**src/rtl/cmd_packet_decoder.sv**
```systemverilog
// Byte-stream command decoder: assembles an opcode and a big-endian payload into one
// command word and offers it on a valid/ready handshake, with timeout resync and overrun flag.
module cmd_packet_decoder #(
    parameter int unsigned PAYLOAD_BYTES  = 4,
    parameter logic [7:0]  SHORT_MASK     = 8'h80,
    parameter int unsigned TIMEOUT_CYCLES = 65535
) (
    input  logic                       clock,
    input  logic                       reset,
    input  logic                       byte_in_ready,
    input  logic [7:0]                 byte_in,
    output logic                       cmd_valid,
    input  logic                       cmd_ready,
    output logic [7:0]                 opcode,
    output logic [8*PAYLOAD_BYTES-1:0] command,
    output logic                       timeout_err,
    output logic                       overrun_err
);

    localparam int unsigned CMD_W = 8 * PAYLOAD_BYTES;
    localparam int unsigned CNT_W = (PAYLOAD_BYTES > 1) ? $clog2(PAYLOAD_BYTES) : 1;
    localparam int unsigned TMO_W = (TIMEOUT_CYCLES > 1) ? $clog2(TIMEOUT_CYCLES) : 1;
    localparam logic [CNT_W-1:0] CNT_LAST = CNT_W'(PAYLOAD_BYTES - 1);
    localparam logic [TMO_W-1:0] TMO_LAST = TMO_W'(TIMEOUT_CYCLES - 1);

    typedef enum logic [1:0] {
        S_IDLE,
        S_PAYLOAD,
        S_HOLD
    } state_t;

    state_t             r_state;
    logic [7:0]         r_opcode;
    logic [CMD_W-1:0]   r_command;
    logic               r_cmd_valid;
    logic               r_timeout_err;
    logic               r_overrun_err;
    logic [CNT_W-1:0]   r_byte_cnt;
    logic [TMO_W-1:0]   r_tmo_cnt;

    state_t             w_state_nxt;
    logic [7:0]         w_opcode_nxt;
    logic [CMD_W-1:0]   w_command_nxt;
    logic               w_cmd_valid_nxt;
    logic               w_timeout_err_nxt;
    logic               w_overrun_err_nxt;
    logic [CNT_W-1:0]   w_byte_cnt_nxt;
    logic [TMO_W-1:0]   w_tmo_cnt_nxt;
    logic               w_short;

    assign w_short = ((byte_in & SHORT_MASK) == 8'h00);

    always_ff @(posedge clock or negedge reset) begin
        if (!reset) begin
            r_state       <= S_IDLE;
            r_opcode      <= '0;
            r_command     <= '0;
            r_cmd_valid   <= 1'b0;
            r_timeout_err <= 1'b0;
            r_overrun_err <= 1'b0;
            r_byte_cnt    <= '0;
            r_tmo_cnt     <= '0;
        end else begin
            r_state       <= w_state_nxt;
            r_opcode      <= w_opcode_nxt;
            r_command     <= w_command_nxt;
            r_cmd_valid   <= w_cmd_valid_nxt;
            r_timeout_err <= w_timeout_err_nxt;
            r_overrun_err <= w_overrun_err_nxt;
            r_byte_cnt    <= w_byte_cnt_nxt;
            r_tmo_cnt     <= w_tmo_cnt_nxt;
        end
    end

    always_comb begin
        w_state_nxt       = r_state;
        w_opcode_nxt      = r_opcode;
        w_command_nxt     = r_command;
        w_byte_cnt_nxt    = r_byte_cnt;
        w_tmo_cnt_nxt     = r_tmo_cnt;
        w_timeout_err_nxt = 1'b0;
        w_overrun_err_nxt = 1'b0;

        case (r_state)
            S_IDLE: begin
                if (byte_in_ready) begin
                    w_opcode_nxt   = byte_in;
                    w_command_nxt  = '0;
                    w_byte_cnt_nxt = '0;
                    w_tmo_cnt_nxt  = '0;
                    w_state_nxt    = w_short ? S_HOLD : S_PAYLOAD;
                end
            end

            S_PAYLOAD: begin
                if (byte_in_ready) begin
                    for (int unsigned k = 0; k < PAYLOAD_BYTES; k++) begin
                        if (CNT_W'(k) == r_byte_cnt) begin
                            w_command_nxt[8*(PAYLOAD_BYTES-k)-1 -: 8] = byte_in;
                        end
                    end
                    w_tmo_cnt_nxt = '0;
                    if (r_byte_cnt == CNT_LAST) begin
                        w_state_nxt = S_HOLD;
                    end else begin
                        w_byte_cnt_nxt = r_byte_cnt + 1'b1;
                    end
                // Counter holds cycles already waited; this cycle is the TIMEOUT_CYCLES-th.
                end else if (r_tmo_cnt == TMO_LAST) begin
                    w_state_nxt       = S_IDLE;
                    w_timeout_err_nxt = 1'b1;
                    w_opcode_nxt      = '0;
                    w_command_nxt     = '0;
                    w_byte_cnt_nxt    = '0;
                    w_tmo_cnt_nxt     = '0;
                end else begin
                    w_tmo_cnt_nxt = r_tmo_cnt + 1'b1;
                end
            end

            S_HOLD: begin
                if (byte_in_ready) begin
                    w_overrun_err_nxt = 1'b1;
                end
                if (r_cmd_valid && cmd_ready) begin
                    w_state_nxt = S_IDLE;
                end
            end

            default: begin
                w_state_nxt = S_IDLE;
            end
        endcase

        w_cmd_valid_nxt = (w_state_nxt == S_HOLD);
    end

    assign cmd_valid   = r_cmd_valid;
    assign opcode      = r_opcode;
    assign command     = r_command;
    assign timeout_err = r_timeout_err;
    assign overrun_err = r_overrun_err;

endmodule
```
**config.mk**
```make
export PLATFORM = ihp-sg13g2
export DESIGN_NAME = cmd_packet_decoder
export DESIGN_NICKNAME = d
export VERILOG_FILES = /design/src/rtl/cmd_packet_decoder.sv
export SDC_FILE = /design/constraint.sdc
export NUM_CORES = 1
export LEC_CHECK = 0
export ABC_AREA = 1
export BUFFER_PORTS_ARGS = -buffer_cell sg13g2_buf_2
export CELL_PAD_IN_SITES_DETAIL_PLACEMENT = 1
export CELL_PAD_IN_SITES_GLOBAL_PLACEMENT = 2
export CORE_ASPECT_RATIO = 0.75
export CORE_MARGIN = 20
export CORE_UTILIZATION = 37
export CTS_BUF_LIST = sg13g2_buf_4 sg13g2_buf_8
export DETAILED_ROUTE_END_ITERATION = 7
export HOLD_SLACK_MARGIN = 0.06
export PLACE_DENSITY = 0.82
export SYNTH_ARGS = -nofsm -noshare
export SYNTH_HDL_FRONTEND = slang
export SYNTH_SLANG_ARGS = --single-unit
```
**constraint.sdc**
```tcl
create_clock -name clock -period 1.5 [get_ports clock]
set_input_delay 0.15 -clock clock [delete_from_list [all_inputs] [get_ports clock]]
set_output_delay 0.15 -clock clock [all_outputs]
set_load 0.01 [all_outputs]
```
==> results of run 1 <==
==> worst max-delay path, stage by stage (launching register included) <==
cell             delay (ns)
sg13g2_dfrbpq_1        0.23
sg13g2_nand2_2         0.09
sg13g2_nor2_2          0.10
sg13g2_nand2_1         0.08
sg13g2_nor2_2          0.10
sg13g2_a21oi_1         0.12
sg13g2_nor2_2          0.09
sg13g2_buf_1           0.17
sg13g2_inv_2           0.10
sg13g2_nand2_1         0.05
sg13g2_nand2_1         0.05
==> worst max path at each step <==
stage / from / end / depth (start not counted) / slack [ns]
finish: r_tmo_cnt[4]$_DFFE_PN0P_ / opcode[2]$_DFFE_PN0P_ / 10 / 0.21
global route: r_tmo_cnt[4]$_DFFE_PN0P_ / command[29]$_DFFE_PN0P_ / 9 / 0.05
CTS: r_tmo_cnt[4]$_DFFE_PN0P_ / opcode[6]$_DFFE_PN0P_ / 10 / 0.20
detailed placement: r_tmo_cnt[4]$_DFFE_PN0P_ / opcode[2]$_DFFE_PN0P_ / 10 / 0.21
global placement: r_tmo_cnt[4]$_DFFE_PN0P_ / opcode[2]$_DFFE_PN0P_ / 10 / 0.20
floorplan: r_state[0]$_DFF_PN0_ / command[29]$_DFFE_PN0P_ / 11 / 0.44
==> cells in the mapped netlist (2+ instances only) <==
library cell      n
sg13g2_inv_2      2
sg13g2_nor2_1    20
sg13g2_nor3_1     9
sg13g2_buf_2      2
sg13g2_buf_8      3
sg13g2_o21ai_1   35
sg13g2_nor2_2     7
sg13g2_nand2_1   78
sg13g2_a21oi_1    5
sg13g2_nand3_1   22
sg13g2_xnor2_1    4
sg13g2_inv_1     29
sg13g2_inv_4      2
sg13g2_nor2b_1    3
sg13g2_nand2_2    9
sg13g2_dfrbpq_1  62
sg13g2_nand2b_1   5
==> per-layer routing <==
layer	vias to the layer above	track usage	part of all wire
Metal4	0	0	0.0035
Metal3	6	0.112	0.52
Metal2	1076	0.133	0.48
Metal5	-	0	0
Metal1	1217	-	-
==> power groups by stage <==
stage | logic [W] | clock network (W) | registers (W)
6_report | 0.00113 | 0.00128 | 0.00298
5_1_grt | 0.00127 | 0.00137 | 0.00302
4_1_cts | 0.00115 | 0.00130 | 0.00299
3_5_place_dp | 0.00114 | 0 | 0.00301
3_3_place_gp | 0.00111 | 0 | 0.00300
2_1_floorplan | 0.000587 | 0 | 0.00305
==> flip-flops by register name (all words and copies together) (netlist names) <==
register,count
command,32
r_tmo_cnt,16
opcode,8
r_byte_cnt,2
cmd_valid,1
overrun_err,1
r_state,1
timeout_err,1
==> kinds of logic (layout without fill, tap and decap cells) <==
family	count (synthesis)	in the layout	share of synthesized area
AO/OA/AOI/OAI	42	42	0.0770
flip-flops	62	62	0.599
XOR/XNOR	4	4	0.0115
AND/OR/NAND/NOR	156	156	0.252
buffers and inverters	40	141	0.0601
==> metrics by stage <==
stage          worst slack (ns)  power, W  utilization  hold slack (ns)
2_1_floorplan             0.444   0.00363            -            0.206
4_1_cts                   0.198   0.00544        0.467           0.0605
6_report                  0.212   0.00539        0.469            0.288
5_1_grt                  0.0507   0.00566        0.469            0.305
3_5_place_dp              0.208   0.00414        0.425            0.282
3_3_place_gp              0.199   0.00412        0.425            0.277
==> cell type report <==
class / count / area [um^2]
Fill cell: 918 / 7040
Clock buffer: 17 / 392
Inverter: 33 / 194
Clock inverter: 2 / 10.9
Sequential cell: 62 / 3040
Timing Repair Buffer: 89 / 851
Multi-Input combinational cell: 202 / 1730
==> timing repair <==
item                                   4_1_cts  5_1_grt
hold buffers                                10        1
setup buffers                                0        0
endpoints found under the hold margin       11        2
==> qor_table.md, run 1 <==
| Result | Value |
|:---|:---|
| Share of power burned in the clock network | 0.237 |
| Number of global-route vias before repair | 2639 |
| Comb power frac | 0.209 |
| RSZ-0062 raised after global routing | no |
| Final GP Congestion | 0.497 |
| Element type at the critical path end | flip-flop |
| Internal power component | 0.00405 W |
| Max-slew violation total from the final report | 0 |
| FF-to-FF setup slack | 0.21 ns |
| Clock input transition at the sequential cells of the worst setup and hold paths | 0.03 ns |
| Number of sinks driven by the clock tree | 62 |
| Leading area contributor after synthesis | sg13g2_dfrbpq_1 |
| Final-stage net count | 417 |
| Worst reg2reg path startpoint | r_tmo_cnt[4]$_DFFE_PN0P_ |
| Initial antenna violation count | 0 |
| Maximum fanout encountered on the critical timing path | 8 |
| Instance area after placement | 5630 um^2 |
| Worst slew pin tran | 0.324 ns |
| Critical Path RT | 1.71 ns |
| Final total negative setup slack | 0 ns |
| Post-Synthesis Cell Area | 5070 um^2 |
| Hold path start | command[21]$_DFFE_PN0P_ |
| Destination of the worst hold path | command[21]$_DFFE_PN0P_ |
| Max-fanout violation count | 1 |
| Seq pwr share | 0.553 |
| Outcome | complete, but fails checks |
| Leading post-synthesis cells by cell area | sg13g2_dfrbpq_1 (60%), sg13g2_nand2_1 (11%), sg13g2_o21ai_1 (6.3%), sg13g2_nand3_1 (3.9%), sg13g2_inv_1 (3.1%) |
| Final Hold Viols | 0 |
| Global-route wire length before repair | 16.9 mm |
| Latest clock arrival within the worst-skew pair | 0.33 ns |
| Routed Metal2 length | 5.05 mm |
| Clk Tree Root Cell | sg13g2_buf_4 |
| Resized Gates After CTS | 0 |
| Minimum clock period | 1.29 ns |
| Vias per Instance | 5.68 |
| Total wire length | 10.5 mm |
| Seq/Total Area, Yosys | 0.599 |
| Hold Path Depth | 2 |
| Routed Metal4 length | 37 um |
| Placed instance count | 375 |
| Worst Setup Path Type | reg2reg |
| Routed length per placed instance | 25.9 um |
| Horiz. Die Dim | 175 um |
| Final clock period utilization by the worst path | 0.859 |
| Highest-count cells in the layout ignoring fill and taps | sg13g2_nand2_1 (78), sg13g2_dfrbpq_1 (62), sg13g2_buf_2 (58) |
| Global router's overall resource usage | 0.0608 |
| Remaining global-route overflow | 0 |
| Share of final-layout standard cells stronger than drive strength 1 | 0.242 |
| Final Non-Filler Cells | 405 |
| FF-to-FF path depth | 10 |
| Clock buffers created by TritonCTS | 17 |
| Worst slew margin relative to its limit | 0.871 |
| Static leakage | 438 nW |
| Clock tree from TritonCTS | done |
| Top FF cell, synth | sg13g2_dfrbpq_1 |
| Post-Syn Instances | 304 |
| Effective utilization at floorplan | 0.382 |
| Total of flip-flops plus latches after synthesis | 62 |
| Maximum number of pins on one net before global-route repair | 17 |
| Post-route design area | 6210 um^2 |
| Post-synthesis cell type count | 24 |
| Area of the die | 24800 um^2 |
| Most common library cell in the layout ignoring fill and taps | sg13g2_nand2_1 |
| Power density normalized to cell area | 867 nW/um^2 |
| Chip Height | 141 um |
| Port Buffers | 54 |
| Layout-stage area growth over the synthesis result | 22.5% |
| Std-Cell Rows | 26 |
| Setup crit start kind | flip-flop |
| CTS HTree Levels | 4 |
| Share of Yosys cell area claimed by the top area cell type | 0.599 |
| Critical path data arrival time | 1.50 ns |
| Residual DRC | 0 |
| Core Area | 13300 um^2 |
| Post-Synthesis Net Count | 316 |
| Violated checks | max-fanout violations |
| DRT iter0 DRCs | 76 |
| Count of endpoints failing setup in the final report | 0 |
| Count of warnings emitted by yosys | 1 |
| Worst-case clock buffer depth | 2 |
| Count of TritonRoute iterations in the first routing pass | 4 |
| Number of placed I/O pins | 55 |
| ANT nets after route | 0 |
| Type of the tightest min-delay check | reg2reg |
| Sw power | 0.00134 W |
| Worst-case clock skew | 0.00320 ns |
| Number of vias in the routed layout | 2299 |
| RR Endpoint | opcode[2]$_DFFE_PN0P_ |
| Avg Synthesized Cell Area | 16.7 um^2 |
| Max-cap violations | 0 |
| Number of antenna diodes | 0 |
| Fmax | 776 MHz |
| Amount of wire on Metal3 after detailed routing | 5.41 mm |
| Peak supply drop | 10.4 mV |
| Tapcells | 0 |
| Net Sw Frac | 0.248 |
| DPL Wire Length | 8.20 mm |
Power figures use the tool's default switching activity.
==> inputs of run 2 (changes only) <==
Settings changed: CORE_MARGIN 20 to 24.
==> qor_table.md, run 2 (synthesis results as in run 1) <==
| Result | Value | vs previous |
|:---|:---|:---|
| Outcome | complete, but fails checks |  |
| Violated checks | max-fanout violations |  |
| Routed Metal2 length | 5.70 mm | +13% |
| Critical path data arrival time | 1.47 ns | -0.03 ns |
| Count of endpoints failing setup in the final report | 0 | unchanged |
| Initial antenna violation count | 0 | unchanged |
| Final clock period utilization by the worst path | 0.844 | -0.0152 |
| Core Area | 13300 um^2 | unchanged |
| Final Hold Viols | 0 | unchanged |
| Effective utilization at floorplan | 0.382 | unchanged |
| Share of final-layout standard cells stronger than drive strength 1 | 0.235 | -0.00726 |
| Clock input transition at the sequential cells of the worst setup and hold paths | 0.03 ns | about the same |
| CTS HTree Levels | 4 | unchanged |
| Number of antenna diodes | 0 | unchanged |
| Worst slew margin relative to its limit | 0.869 | -0.00164 |
| RSZ-0062 raised after global routing | no |  |
| Setup fix buffers added after clock tree synthesis | 0 | unchanged |
| Clock tree from TritonCTS | done |  |
| Power density normalized to cell area | 863 nW/um^2 | -0.48% |
| DPL Wire Length | 8.64 mm | +5.3% |
| Critical Path RT | 1.71 ns | about the same |
| Number of flip-flops in the largest register | 32 | unchanged |
| Area of the die | 27400 um^2 | +10% |
| Port Buffers | 54 | unchanged |
| Global-route wire length before repair | 17.1 mm | +1.4% |
| Remaining global-route overflow | 0 | unchanged |
| Peak supply drop | 15.4 mV | +49% |
| Maximum number of pins on one net before global-route repair | 17 | unchanged |
| Hold path start | command[2]$_DFFE_PN0P_ |  |
| Latest clock arrival within the worst-skew pair | 0.33 ns | about the same |
| Type of the tightest min-delay check | reg2reg |  |
| Worst-case clock buffer depth | 2 | unchanged |
| Residual DRC | 0 | unchanged |
| Maximum fanout encountered on the critical timing path | 6 | -2 |
| Amount of wire on Metal3 after detailed routing | 5.15 mm | -4.7% |
| Highest-count cells in the layout ignoring fill and taps | sg13g2_nand2_1 (78), sg13g2_dfrbpq_1 (62), sg13g2_buf_2 (56) |  |
| Number of sinks driven by the clock tree | 62 | unchanged |
| Fmax | 790 MHz | +1.8% |
| Layout-stage area growth over the synthesis result | 23.0% |  |
| Max-slew violation total from the final report | 0 | unchanged |
| Chip Height | 149 um | +5.7% |
| DRT iter0 DRCs | 95 | +25% |
| Worst reg2reg path startpoint | r_tmo_cnt[4]$_DFFE_PN0P_ |  |
| ANT nets after route | 0 | unchanged |
| Static leakage | 438 nW | -0.11% |
| Minimum clock period | 1.27 ns | -0.0228 ns |
| Worst setup path start | r_tmo_cnt[4]$_DFFE_PN0P_ |  |
| Final total negative setup slack | 0 ns | unchanged |
| Max-fanout violation count | 1 | unchanged |
| Vias per Instance | 5.54 | -2.4% |
| Global router's overall resource usage | 0.0567 | -0.00411 |
| Routed length per placed instance | 26.6 um | +2.5% |
| Most common library cell in the layout ignoring fill and taps | sg13g2_nand2_1 |  |
| Number of placed I/O pins | 55 | unchanged |
| Count of TritonRoute iterations in the first routing pass | 4 | unchanged |
| Worst-case clock skew | 0.00296 ns | -0.000247 ns |
| Final GP Congestion | 0.506 | +1.8% |
| Total wire length | 10.9 mm | +3.6% |
| Element type at the critical path end | flip-flop |  |
| Routed Metal4 length | 15 um | -59% |
| Clock buffers created by TritonCTS | 17 | unchanged |
| Max-cap violations | 0 | unchanged |
| Worst slew pin tran | 0.328 ns | +0.00412 ns |
| Number of global-route vias before repair | 2541 | -3.7% |
| Worst Setup Path Type | reg2reg |  |
| Worst hold slack across all endpoints | 0.285 ns | -0.00234 ns |
| Std-Cell Rows | 26 | unchanged |
| Setup crit start kind | flip-flop |  |
| Tapcells | 0 | unchanged |
| Clk Tree Root Cell | sg13g2_buf_4 |  |
| Horiz. Die Dim | 183 um | +4.6% |
| Final-stage net count | 421 | +0.96% |
| Number of vias in the routed layout | 2267 | -1.4% |
==> run 2: cell types whose count changed in the layout (fill, tap and decap cells not counted), sizes merged <==
cell  before  now
buf       95   99
==> run 2: critical path, cell delays in order, from the launching register on <==
cell and delay (ns):
sg13g2_dfrbpq_1 0.22, sg13g2_nand2_2 0.09, sg13g2_nor2_2 0.10, sg13g2_nand2_1 0.08, sg13g2_nor2_2 0.10, sg13g2_a21oi_1 0.13
sg13g2_nand2_2 0.11, sg13g2_buf_1 0.15, sg13g2_nand3_1 0.12, sg13g2_nand2_1 0.06
==> run 2: power breakdown <==
group / internal, W / total [W] / switching, W
logic: 0.000421 / 0.00114 / 0.000719
clock network: 0.000805 / 0.00126 / 0.000454
registers: 0.00283 / 0.00299 / 0.000159
total: 0.00405 / 0.00539 / 0.00133
==> run 2: path summary, 6_finish.rpt <==
check / slack [ns] / depth (start not counted) / endpoint
max: 0.23 / 9 / command[6]$_DFFE_PN0P_
min: 0.29 / 2 / command[2]$_DFFE_PN0P_
max reg2reg: 0.23 / 9 / command[6]$_DFFE_PN0P_
min reg2reg: 0.29 / 2 / command[2]$_DFFE_PN0P_
max in group asynchronous: 0.64 / 4 / r_tmo_cnt[0]$_DFFE_PN0P_
min in group asynchronous: 0.39 / 2 / command[22]$_DFFE_PN0P_
==> run 2: metrics by stage <==
step	area [um^2]	util	setup WS [ns]	power (W)	instances
floorplan	5070	-	0.444	0.00363	304
global placement	5660	0.427	0.275	0.00412	379
detailed placement	5660	0.427	0.251	0.00416	379
CTS	6240	0.471	0.232	0.00545	409
global route	6240	0.471	0.102	0.00568	409
finish	6240	0.471	0.235	0.00539	409
==> run 2: cell type report <==
| cell class | count | area [um^2] |
|---|---|---|
| Multi-Input combinational cell | 202 | 1730 |
| Sequential cell | 62 | 3040 |
| Inverter | 33 | 194 |
| Clock inverter | 2 | 10.9 |
| Timing Repair Buffer | 93 | 876 |
| Fill cell | 916 | 7020 |
| Clock buffer | 17 | 392 |
==> run 2: per-layer routing <==
layer / share of wire / GRT usage
Metal5: 0 / 0
Metal3: 0.47 / 0.0969
Metal2: 0.52 / 0.134
Metal4: 0.0014 / 0
==> run 2: what timing repair did <==
item / 4_1_cts / 5_1_grt
hold endpoints to repair: 14 / 0
resized for setup: 0 / 0
hold buffers: 11 / 0
